File: src/rtl/proc_trace_buf.sv
`default_nettype none
// ============================================================================
// Module      : proc_trace_buf
// Description : Instruction-retirement trace buffer. It captures retired
//               instruction records into a circular FIFO. An optional filter
//               keeps only records that write the register file. It also
//               counts retired instructions and records dropped on a full
//               buffer, and holds a sticky overflow flag.
// Ports       : clk, rst (sync, active-low)
//               trace_val/addr/inst/wen/wreg/wdata : retirement input
//               wen_only : capture only records with effective wen
//               clr      : synchronous flush of FIFO and counters
//               deq_val/rdy, deq_addr/inst/wen/wreg/wdata : head record
//               occupancy, retired, dropped, overflow : status
// Revision    : 1.0 - initial release
// ============================================================================
module proc_trace_buf #(
    parameter int DEPTH = 8,   // power of two, >= 2
    parameter int DROPW = 16
) (
    input  logic                     clk,
    input  logic                     rst,
    input  logic                     trace_val,
    input  logic [31:0]              trace_addr,
    input  logic [31:0]              trace_inst,
    input  logic                     trace_wen,
    input  logic [4:0]               trace_wreg,
    input  logic [31:0]              trace_wdata,
    input  logic                     wen_only,
    input  logic                     clr,
    output logic                     deq_val,
    input  logic                     deq_rdy,
    output logic [31:0]              deq_addr,
    output logic [31:0]              deq_inst,
    output logic [31:0]              deq_wdata,
    output logic                     deq_wen,
    output logic [4:0]               deq_wreg,
    output logic [$clog2(DEPTH):0]   occupancy,
    output logic [31:0]              retired,
    output logic [DROPW-1:0]         dropped,
    output logic                     overflow
);

    localparam int AW   = $clog2(DEPTH);
    localparam int OW   = AW + 1;
    localparam int RECW = 102;   // addr(32) inst(32) wen(1) wreg(5) wdata(32)

    localparam logic [OW-1:0]    C_DEPTH    = OW'(DEPTH);
    localparam logic [DROPW-1:0] C_DROP_MAX = '1;

    logic [RECW-1:0]  mem_q [DEPTH];
    logic [AW-1:0]    head_q, head_d;
    logic [AW-1:0]    tail_q, tail_d;
    logic [OW-1:0]    occ_q, occ_d;
    logic [31:0]      retired_q, retired_d;
    logic [DROPW-1:0] dropped_q, dropped_d;
    logic             overflow_q, overflow_d;

    logic             w_eff_wen;
    logic             w_cand;
    logic             w_deq;
    logic             w_enq;
    logic             w_drop;
    logic [RECW-1:0]  w_rec;
    logic [RECW-1:0]  w_head_rec;

    always_comb begin
        // A write to x0 is architecturally a no-op, so it does not count as a write.
        w_eff_wen = trace_wen && (trace_wreg != 5'd0);
        w_cand    = trace_val && (!wen_only || w_eff_wen);
        w_deq     = (occ_q != '0) && deq_rdy;
        // When the buffer is full, a same-cycle dequeue frees the slot that the new record takes.
        w_enq     = w_cand && ((occ_q != C_DEPTH) || w_deq);
        w_drop    = w_cand && !w_enq;
        w_rec     = {trace_addr, trace_inst, w_eff_wen, trace_wreg, trace_wdata};

        head_d     = head_q;
        tail_d     = tail_q;
        occ_d      = occ_q;
        retired_d  = retired_q;
        dropped_d  = dropped_q;
        overflow_d = overflow_q;

        if (clr) begin
            head_d     = '0;
            tail_d     = '0;
            occ_d      = '0;
            retired_d  = '0;
            dropped_d  = '0;
            overflow_d = 1'b0;
        end else begin
            // Power-of-two depth lets the pointers wrap by natural overflow.
            if (w_deq) head_d = head_q + 1'b1;
            if (w_enq) tail_d = tail_q + 1'b1;
            case ({w_enq, w_deq})
                2'b10:   occ_d = occ_q + 1'b1;
                2'b01:   occ_d = occ_q - 1'b1;
                default: occ_d = occ_q;
            endcase
            if (trace_val) retired_d = retired_q + 32'd1;
            if (w_drop) begin
                overflow_d = 1'b1;
                if (dropped_q != C_DROP_MAX) dropped_d = dropped_q + 1'b1;
            end
        end
    end

    always_ff @(posedge clk) begin
        if (!rst) begin
            head_q     <= '0;
            tail_q     <= '0;
            occ_q      <= '0;
            retired_q  <= '0;
            dropped_q  <= '0;
            overflow_q <= 1'b0;
        end else begin
            head_q     <= head_d;
            tail_q     <= tail_d;
            occ_q      <= occ_d;
            retired_q  <= retired_d;
            dropped_q  <= dropped_d;
            overflow_q <= overflow_d;
        end
    end

    // The storage array is not reset. The pointers alone define which entries are valid.
    always_ff @(posedge clk) begin
        if (rst && !clr && w_enq) begin
            mem_q[tail_q] <= w_rec;
        end
    end

    assign w_head_rec = mem_q[head_q];

    assign deq_val   = (occ_q != '0);
    assign deq_addr  = w_head_rec[101:70];
    assign deq_inst  = w_head_rec[69:38];
    assign deq_wen   = w_head_rec[37];
    assign deq_wreg  = w_head_rec[36:32];
    assign deq_wdata = w_head_rec[31:0];

    assign occupancy = occ_q;
    assign retired   = retired_q;
    assign dropped   = dropped_q;
    assign overflow  = overflow_q;

endmodule
`default_nettype wire

File: config.mk
export PLATFORM = asap7
export DESIGN_NAME = proc_trace_buf
export DESIGN_NICKNAME = d
export VERILOG_FILES = /design/src/rtl/proc_trace_buf.sv
export SDC_FILE = /design/constraint.sdc
export NUM_CORES = 1
export LEC_CHECK = 0
export BUFFER_PORTS_ARGS = -buffer_cell BUFx2_ASAP7_75t_R
export CORE_UTILIZATION = 30
export CORNER = BC
export DETAILED_ROUTE_END_ITERATION = 7
export GPL_ROUTABILITY_DRIVEN = 0
export REMOVE_ABC_BUFFERS = 1
export SLEW_MARGIN = 20
export SYNTH_ARGS = -nofsm -noshare
export SYNTH_HDL_FRONTEND = slang
export SYNTH_SLANG_ARGS = --single-unit
File: constraint.sdc
# times in ps, capacitances in fF
create_clock -name clk -period 350 [get_ports clk]
set_input_delay 17.5 -clock clk [delete_from_list [all_inputs] [get_ports clk]]
set_output_delay 17.5 -clock clk [all_outputs]
set_load 1 [all_outputs]
## Yosys cells after proc, flatten, opt, wreduce, memory -nomap -nowiden

Memories as Yosys holds them, arrays and structs flattened. A register that Yosys moved wholly into a read port is not among the register bits.
Cells that the tools add are included.

- Reduce and logical (&&, ||, !) cells: 17
- Equality and inequality tests: 4
- Bitwise logic cells: 1
- Mux-type cells: 5
- Add/subtract/negate cells: 6

Operators with widths:

| kind | number |
|---|---|
| $add 32x1->32 const B | 1 |
| $add 16x1->16 const B | 1 |
| $ne 16x16->1 const B | 1 |
| $pmux 4 s2 | 1 |
| $logic_and 1x1->1 | 7 |
| $add 3x1->3 const B | 2 |
| $mux 3 | 2 |
| $reduce_bool 5->1 | 1 |
| $add 4x1->4 const B | 1 |
| $ne 4x4->1 const B | 1 |
| $reduce_bool 4->1 | 1 |
| $sub 4x1->4 const B | 1 |
| $logic_not 1->1 | 3 |
| $eq 2x1->1 const B | 1 |
| $eq 2x2->1 const B | 1 |
| $logic_or 1x1->1 | 2 |
| $mux 1 | 2 |
| $reduce_and 2->1 | 1 |
| $reduce_bool 2->1 | 1 |
| $reduce_or 2->1 | 1 |
| $not 1->1 | 1 |

- Bits in writable memories: 816
- Bits of input ports: 108
- Bits in registers: 59
- Memories kept: 1
- Output and inout bits: 156

Memories:

| name | depth | width | rd ports | clocked after Yosys merged registers in | wr ports | line | RTL |
|---|---|---|---|---|---|---|---|
| mem_q | 8 | 102 | 1 | 1 | 1 | 51 | `logic [RECW-1:0] mem_q [DEPTH];` |

## Depth between registers and ports, before layout

Gate-level depths: netlist (run 1).

- Depth after elaboration: 8
- Depth in mapped cells: 11

## Least setup slack after synthesis (run 1)

Ideal clock, no wire load.

- Kind: input -> register
- Start point: input port trace_wreg[4]
- End point: register occ_q[2], in the netlist occupancy[2]
- Arrival: 240.8 ps
- Library setup time: 15.1 ps
- Stages: 11
- Path buffers: 3
- Slack: 94.1 ps
- Cells stage by stage: BUFx3 OR5x1 AO21x1 BUFx4f BUFx6f AOI21x1 FAx1 INVx1 AND5x1 OA21x2 OA21x2

- Cells in the longest elaborated chain, start to end: 7

Ends and longest elaborated chain:

| what | line | RTL |
|---|---|---|
| start, declared | 27 | `input logic [4:0] trace_wreg,` |
| $reduce_bool 5->1 * | 69 | `w_eff_wen = trace_wen && (trace_wreg != 5'd0);` |
| $logic_and 1x1->1 * | 69 |  |
| $logic_or 1x1->1 * | 70 | `w_cand = trace_val && (!wen_only \|\| w_eff_wen);` |
| $logic_and 1x1->1 * | 70 |  |
| $logic_and 1x1->1 * | 73 | `w_enq = w_cand && ((occ_q != C_DEPTH) \|\| w_deq);` |
| $eq 2x1->1 / $eq 2x2->1 (equally long branches) | 95 | `case ({w_enq, w_deq})` |
| $pmux 4 s2 / $reduce_bool 2->1 (equally long branches) | -- |  |
| end signal, assigned | 112 | `occ_q <= '0;` |
| end signal, assigned | 119 | `occ_q <= occ_d;` |
| end, declared | 54 | `logic [OW-1:0] occ_q, occ_d;` |

Every way passes the cells marked *; elsewhere a longest branch is shown, timed or not.
A chain may end at the register's enable or synchronous reset.

==> summary.txt, run 1 <==
Run status
  • Status: complete, no violations

Logic synthesis
  • Largest area contributor in the synthesized netlist: DFFHQNx1_ASAP7_75t_R
  • Netlist cell types: 33
  • Combinational family with the most area after synthesis: compound AO/OA/AOI/OAI gates
  • Area of the mapped netlist: 582 um2
  • Primary FF master, synth: DFFHQNx1_ASAP7_75t_R
  • Post-synthesis cell count: 4586
  • Largest cells by area after synthesis: DFFHQNx1_ASAP7_75t_R 44%, AO21x1_ASAP7_75t_R 13%, NOR2x1_ASAP7_75t_R 12%
  • Register bit total from synthesis: 878
  • Compound-gate portion of the synthesized area: 0.249
  • Simple-Gate Fraction of Synth Area: 0.227
  • Per-instance average area after synthesis: 0.127 um2
  • Yosys warns: 1
  • Proportion of synthesized chip area in sequential cells: 0.440
  • Portion of synthesized cell area occupied by the leading cell type: 0.440
  • Ys async rst share: 0
  • Post-synthesis share of cell area spent on xor and xnor gates: 0.00551
  • Synthesized-area fraction occupied by adder cells: 0.000351

Setup path
  • Capturing point of the worst reg2reg path: mem_q[2][30]
  • Max incr delay on CP: 59 ps
  • Critical Path AT: 328 ps
  • Worst Reg2Reg Path Length in Cells: 7
  • Critical Path Fanout Max: 70
  • Worst Setup EP: deq_addr[2]
  • Kind of end point of the critical path: output port
  • R2R setup slack: 32 ps
  • Data required time at the worst endpoint: 333 ps
  • Crit-path cells: BUFx6f > OA211x2 > OR3x1 > OA21x2 > BUFx2
  • Slowest CP cell: DFFHQNx3_ASAP7_75t_R
  • Worst setup path class: reg -> out
  • Kind of launch point of the worst setup path: register
  • Startpoint of the most critical register-to-register path: occupancy[2]

Finish
  • Share of layout cells above drive strength 1: 0.324
  • Ant diodes: 0
  • Growth of design area from synthesis to finish: 14.9%
  • Leading cell types in the layout, fill and taps excluded: 875 x DFFHQNx1_ASAP7_75t_R, 873 x AO21x1_ASAP7_75t_R, 824 x NOR2x1_ASAP7_75t_R
  • Final standard cell utilization of the core: 0.347
  • # fillers: 8898
  • Most common cell after layout, fill and taps aside: DFFHQNx1_ASAP7_75t_R
  • Final nets: 5362

Global routing
  • Layer with the highest usage: M2
  • Number of global-route vias before repair: 37.3k
  • Overall global routing resource usage: 0.0741
  • Remaining global-route overflow: 0
  • Global Route M3 Usage: 0.146
  • Wire length of the first global-routing pass: 20300 um
  • M2 layer usage reported by global route: 0.188
  • Largest net degree at the start of global routing: 71
  • M4 usage in global routing: 0.0171

Clock tree
  • CTS H-Tree Depth: 2
  • TritonCTS clock tree: done
  • Clock net sink count: 878
  • Clock latency at the later pin of the worst-skew pair: 77 ps
  • Clock transition at the register clock pins on the worst setup and hold paths after CTS: 19 ps
  • CTS Root Cell: BUFx16f_ASAP7_75t_R
  • CTS Buf Count: 48
  • Buffer levels on the longest clock path: 3

Placement
  • Setup WS pre-CTS: 54.6 ps
  • Half-perimeter wire length of the detailed placement result: 8550 um
  • Count of buffers from port buffering: 263

Drt
  • DRC errors left: 0
  • Detail-routed via count per cell: 7.14
  • Iteration count of the initial detailed-routing pass: 4
  • M3 layer wire length in the routed design: 6180 um
  • Count of vias placed by the detailed router: 40.7k
  • Detailed-routing wirelength on M2: 5930 um
  • Avg WL per Cell: 2.35 um
  • M4 wire len: 1030 um
  • WL final: 13400 um
  • Count of nets left with antenna violations after detail routing: 0
  • Drt first-iter violations: 857

Pwr
  • Internal portion of total power: 7.38 mW
  • Clock network fraction of total power: 0.376
  • Register share of total power: 0.464
  • Fraction of power spent switching nets: 0.231
  • Comb pwr share: 0.159
  • Power density normalized to cell area: 14300 nW/um2
  • Leakage power figure: 456 nW
  • Overall power consumption: 9.59 mW
  • Switching power: 2.22 mW
  • Worst-case vdd ir drop: 6.79 mV

Timing
  • Period utilization: 0.988
  • Actual transition at the worst max-transition pin: 212 ps
  • Slew headroom: 0.339
  • Final hold slack: 11.1 ps
  • Number of pins with negative max-slew slack in the final report: 0
  • Setup repair after global routing missed its margin: yes
  • Final worst path period need: 346 ps
  • Final Worst Setup Slack: 4.10 ps
  • Setup TNS: 0 ps
  • Final hold violation count: 0
  • Number of setup violations in the final report: 0
  • Fin Clk Skew: 10.8 ps
  • Highest Clock Rate: 2890 MHz

Min path
  • Class of the tightest hold or removal check: in -> reg

Die
  • Starting density of the core: 0.302
  • Die area: 2120 um2
  • Placeable core region: 1930 um2
  • Site row count: 162
  • DIE WIDTH: 46.0 um
  • Die boundary height: 46.0 um
  • Number of primary I/O pins: 264

Flow run
  • Number of maximum-capacitance violations: 0
-- worst min-delay path by stage --
stage              startpoint            to  slack [ps]  cells after the start
6_report              deq_rdy      register          11                      6
5_1_grt        trace_inst[31]  mem_q[3][69]           6                      6
4_1_cts        trace_wdata[7]   mem_q[3][7]         0.1                      6
3_5_place_dp       dropped[7]    dropped[7]          41                      1
3_3_place_gp       dropped[7]    dropped[7]          39                      1
2_1_floorplan  trace_wdata[0]   mem_q[6][0]          21                      1
-- power groups by stage --
stage | combinational, mW | clock, mW | sequential (mW)
3_5_place_dp | 1.39 | 0 | 4.59
2_1_floorplan | 1.21 | 0 | 4.59
4_1_cts | 1.54 | 3.65 | 4.46
3_3_place_gp | 1.39 | 0 | 4.59
6_report | 1.53 | 3.61 | 4.46
5_1_grt | 1.61 | 3.76 | 4.47
-- cell families (layout without fill, tap and decap cells) --
group                    Yosys count  count (layout)
buffers and inverters            732            1437
adder cells (fa/ha/maj)            1               1
flip-flops                       878             878
AO/OA/AOI/OAI                   1479            1479
AND/OR/NAND/NOR                 1476            1476
XOR/XNOR                          20              20
-- cells in the mapped netlist (7+ instances only) --
cell	n
BUFx2_ASAP7_75t_R	284
AO21x2_ASAP7_75t_R	58
OR3x1_ASAP7_75t_R	122
DFFHQNx1_ASAP7_75t_R	878
AO21x1_ASAP7_75t_R	873
OR5x1_ASAP7_75t_R	14
AND3x1_ASAP7_75t_R	26
NOR2x1_ASAP7_75t_R	824
OR4x1_ASAP7_75t_R	12
OAI21x1_ASAP7_75t_R	111
BUFx12f_ASAP7_75t_R	7
OA21x2_ASAP7_75t_R	114
AND4x1_ASAP7_75t_R	8
INVx1_ASAP7_75t_R	373
XNOR2x2_ASAP7_75t_R	18
AND2x2_ASAP7_75t_R	23
OR2x2_ASAP7_75t_R	111
BUFx6f_ASAP7_75t_R	7
AND5x2_ASAP7_75t_R	8
BUFx3_ASAP7_75t_R	55
NAND2x1_ASAP7_75t_R	316
OA211x2_ASAP7_75t_R	309
-- layout make-up --
type	instances	area, um2	area share
clock inverters	18	1.87	0.00279
multi-input cells	2976	281	0.420
inverters	373	16.4	0.0245
flip-flops and latches	878	256	0.383
well taps	406	11.8	0.0177
repair buffers	976	76.7	0.115
clock buffers	70	25.2	0.0376
-- flip-flops by register name, indices dropped and copies added (netlist names), named ones only --
name and cells:
mem_q 816, occupancy 4, head_q 3, retired 32, dropped 16, tail_q 3, overflow 1
-- per-stage QoR --
| stage | instance area (um2) | cells |
|---|---|---|
| after floorplan | 553 | 4227 |
| after global placement | 601 | 5061 |
| after detailed placement | 602 | 5062 |
| after CTS | 669 | 5695 |
| after global routing | 669 | 5697 |
| final | 669 | 5697 |
-- what timing repair did --
action	4_1_cts	5_1_grt
pin swaps	0	7
resized for setup	5	2
gates cloned	0	0
hold buffers	542	0
hold endpoints to repair	842	0
setup buffers	3	2
endpoints found under the setup margin	53	21
-- worst max-delay path: cells and delay by family, from the launching register on --
family / cells / cell delay [ps]
DFF: 1 / 59
and+or+nand+nor: 1 / 21
AOI/OAI and AO/OA: 2 / 69
buffers and inverters: 2 / 38
-- per-layer routing --
| metal | vias up | part of all wire |
|---|---|---|
| M1 | 16500 | - |
| M2 | 22400 | 0.44 |
| M3 | 1593 | 0.46 |
| M4 | 210 | 0.077 |
| M5 | 0 | 0.018 |
| M6 | 0 | 0 |
| M7 | - | 0 |
No activity file was read; power rests on OpenSTA's default activity.
==> run 2: changes to the inputs <==
--- a/config.mk
+++ b/config.mk
@@ -8,6 +8,7 @@
 export BUFFER_PORTS_ARGS = -buffer_cell BUFx2_ASAP7_75t_R
 export CORE_UTILIZATION = 30
 export CORNER = BC
+export CTS_BUF_LIST = BUFx4_ASAP7_75t_R
 export DETAILED_ROUTE_END_ITERATION = 7
 export GPL_ROUTABILITY_DRIVEN = 0
 export REMOVE_ABC_BUFFERS = 1
==> run 2 against run 1 <==
Compared with the run above:
- register-to-register slack improved by 5 ps
- count of clock-buffer cells in the layout rose by 181
- die area unchanged
- global-route usage rose by 0.44 points
- clock skew shrank 1.6 ps
- combinational power grew 7%
- wire length grew 8.2%
- fmax is 0.15% higher
- critical path type unchanged
- largest cell class unchanged
- largest power group unchanged
==> summary.txt, run 2 (synthesis gave the netlist of run 1 again) <==
Run status
  • Status: complete, no violations

Global routing
  • Overall global routing resource usage: 0.0785
  • Remaining global-route overflow: 0
  • Number of global-route vias before repair: 40.1k
  • Wire length of the first global-routing pass: 21400 um
  • Largest net degree at the start of global routing: 71

Timing
  • Fin Clk Skew: 9.23 ps
  • Highest Clock Rate: 2900 MHz
  • Final worst path period need: 345 ps
  • Number of pins with negative max-slew slack in the final report: 0
  • Setup repair after global routing missed its margin: yes
  • Slew headroom: 0.507
  • Number of setup violations in the final report: 0
  • Actual transition at the worst max-transition pin: 158 ps
  • Period utilization: 0.987
  • Final Worst Setup Slack: 4.60 ps
  • Final hold violation count: 0

Setup path
  • Critical Path AT: 328 ps
  • Crit-path cells: BUFx6f > BUFx12f > OA211x2 > OR3x1 > OA21x2 > BUFx2
  • Worst setup path class: reg -> out
  • Crit-path leading delay family: buffers and inverters
  • Startpoint of the most critical register-to-register path: occupancy[2]
  • Data required time at the worst endpoint: 333 ps
  • Buffer and inverter count on the worst path: 3
  • Max incr delay on CP: 54 ps
  • Kind of launch point of the worst setup path: register
  • Critical Path Fanout Max: 63
  • Slowest CP cell: DFFHQNx3_ASAP7_75t_R
  • Kind of end point of the critical path: output port

Finish
  • Most common cell after layout, fill and taps aside: BUFx2_ASAP7_75t_R
  • Leading cell types in the layout, fill and taps excluded: 1119 x BUFx2_ASAP7_75t_R, 875 x DFFHQNx1_ASAP7_75t_R, 873 x AO21x1_ASAP7_75t_R
  • Ant diodes: 0
  • Share of layout cells above drive strength 1: 0.388
  • Final nets: 5837
  • Non-filler cells, final: 6251
  • Number of flip-flops under the largest register name: 816
  • Growth of design area from synthesis to finish: 20.7%
  • Most flops, register: mem_q

Die
  • Die area: 2120 um2
  • DIE WIDTH: 46.0 um
  • Placeable core region: 1930 um2
  • Site row count: 162
  • Starting density of the core: 0.302
  • Die boundary height: 46.0 um
  • Number of primary I/O pins: 264

Pwr
  • Clock network fraction of total power: 0.343
  • Fraction of power spent switching nets: 0.246
  • Register share of total power: 0.482
  • Switching power: 2.28 mW
  • Leakage power figure: 483 nW
  • Power density normalized to cell area: 13200 nW/um2
  • Comb pwr share: 0.176
  • Overall power consumption: 9.26 mW
  • Internal portion of total power: 6.98 mW
  • Worst-case vdd ir drop: 4.70 mV

Drt
  • Drt first-iter violations: 880
  • Iteration count of the initial detailed-routing pass: 4
  • Avg WL per Cell: 2.32 um
  • Count of vias placed by the detailed router: 43.5k
  • Detail-routed via count per cell: 6.96
  • Detailed-routing wirelength on M2: 6220 um
  • Count of nets left with antenna violations after detail routing: 0
  • M3 layer wire length in the routed design: 6690 um
  • WL final: 14500 um
  • DRC errors left: 0
  • M4 wire len: 1260 um

Placement
  • Count of buffers from port buffering: 263
  • Half-perimeter wire length of the detailed placement result: 8550 um
  • Placed cells: 5062
  • Setup WS pre-CTS: 54.6 ps

Min path
  • Min-delay src: trace_inst[9]
  • Class of the tightest hold or removal check: in -> reg

Flow run
  • Number of maximum-capacitance violations: 0

Clock tree
  • Clock net sink count: 878
  • CTS Buf Count: 161
  • CTS Root Cell: BUFx4_ASAP7_75t_R
  • TritonCTS clock tree: done
  • CTS H-Tree Depth: 4
  • Buffer levels on the longest clock path: 3
  • Clock transition at the register clock pins on the worst setup and hold paths after CTS: 14 ps
  • Clock latency at the later pin of the worst-skew pair: 98 ps
[run 2: layout make-up]
type	instances	area (um2)
repair inverters	1	0.0875
fillers	9099	1220
clock inverters	29	1.82
inverters	373	16.7
clock buffers	251	25.6
flip-flops and latches	878	256
well taps	406	11.8
multi-input cells	2976	281
repair buffers	1337	110
[run 2: worst min-delay path: cells and delay by family]
family	cells	cell delay, ps
compound gates	1	18
buf+inv	7	88
[run 2: metal layers]
layer | up-vias | track usage | share of wire
M1 | 17500 | - | -
M2 | 23800 | 0.192 | 0.43
M3 | 1904 | 0.153 | 0.46
M4 | 374 | 0.0233 | 0.087
M5 | 0 | 0.0150 | 0.022
M6 | 0 | 0 | 0
M7 | - | 0 | 0
[run 2: power groups by stage]
stage | sequential (mW) | clock (mW) | combinational (mW)
after detailed placement | 4.59 | 0 | 1.39
after floorplan | 4.59 | 0 | 1.21
after global routing | 4.48 | 3.37 | 1.71
after CTS | 4.46 | 3.22 | 1.62
after global placement | 4.59 | 0 | 1.39
final | 4.46 | 3.17 | 1.63
[run 2: repair_timing]
| item | CTS | global route |
|---|---|---|
| hold buffers | 861 | 2 |
| setup buffers | 7 | 21 |
| hold endpoints to repair | 866 | 2 |
| pin swaps | 15 | 42 |
| resized for setup | 51 | 105 |
| setup endpoints to repair | 102 | 99 |
| cloned | 1 | 19 |
[run 2: stage by stage]
step / utilization / hold WS, ps / TNS (ps) / instance area, um2
4_1_cts: 0.361 / 0.0647 / -23.7 / 694
3_3_place_gp: 0.312 / 38.7 / 0 / 601
5_1_grt: 0.365 / 2.47 / -678 / 703
2_1_floorplan: - / 21.1 / -302580 / 553
6_report: 0.365 / 16.8 / 0 / 703
3_5_place_dp: 0.313 / 40.9 / 0 / 602
[run 2: final timing paths]
path / to / slack, ps / depth (start not counted)
setup / recovery: deq_addr[23] / 5 / 6
hold / removal: mem_q[2][47] / 17 / 8
setup reg to reg: mem_q[0][22] / 38 / 7
hold reg to reg: dropped[7] / 41 / 1
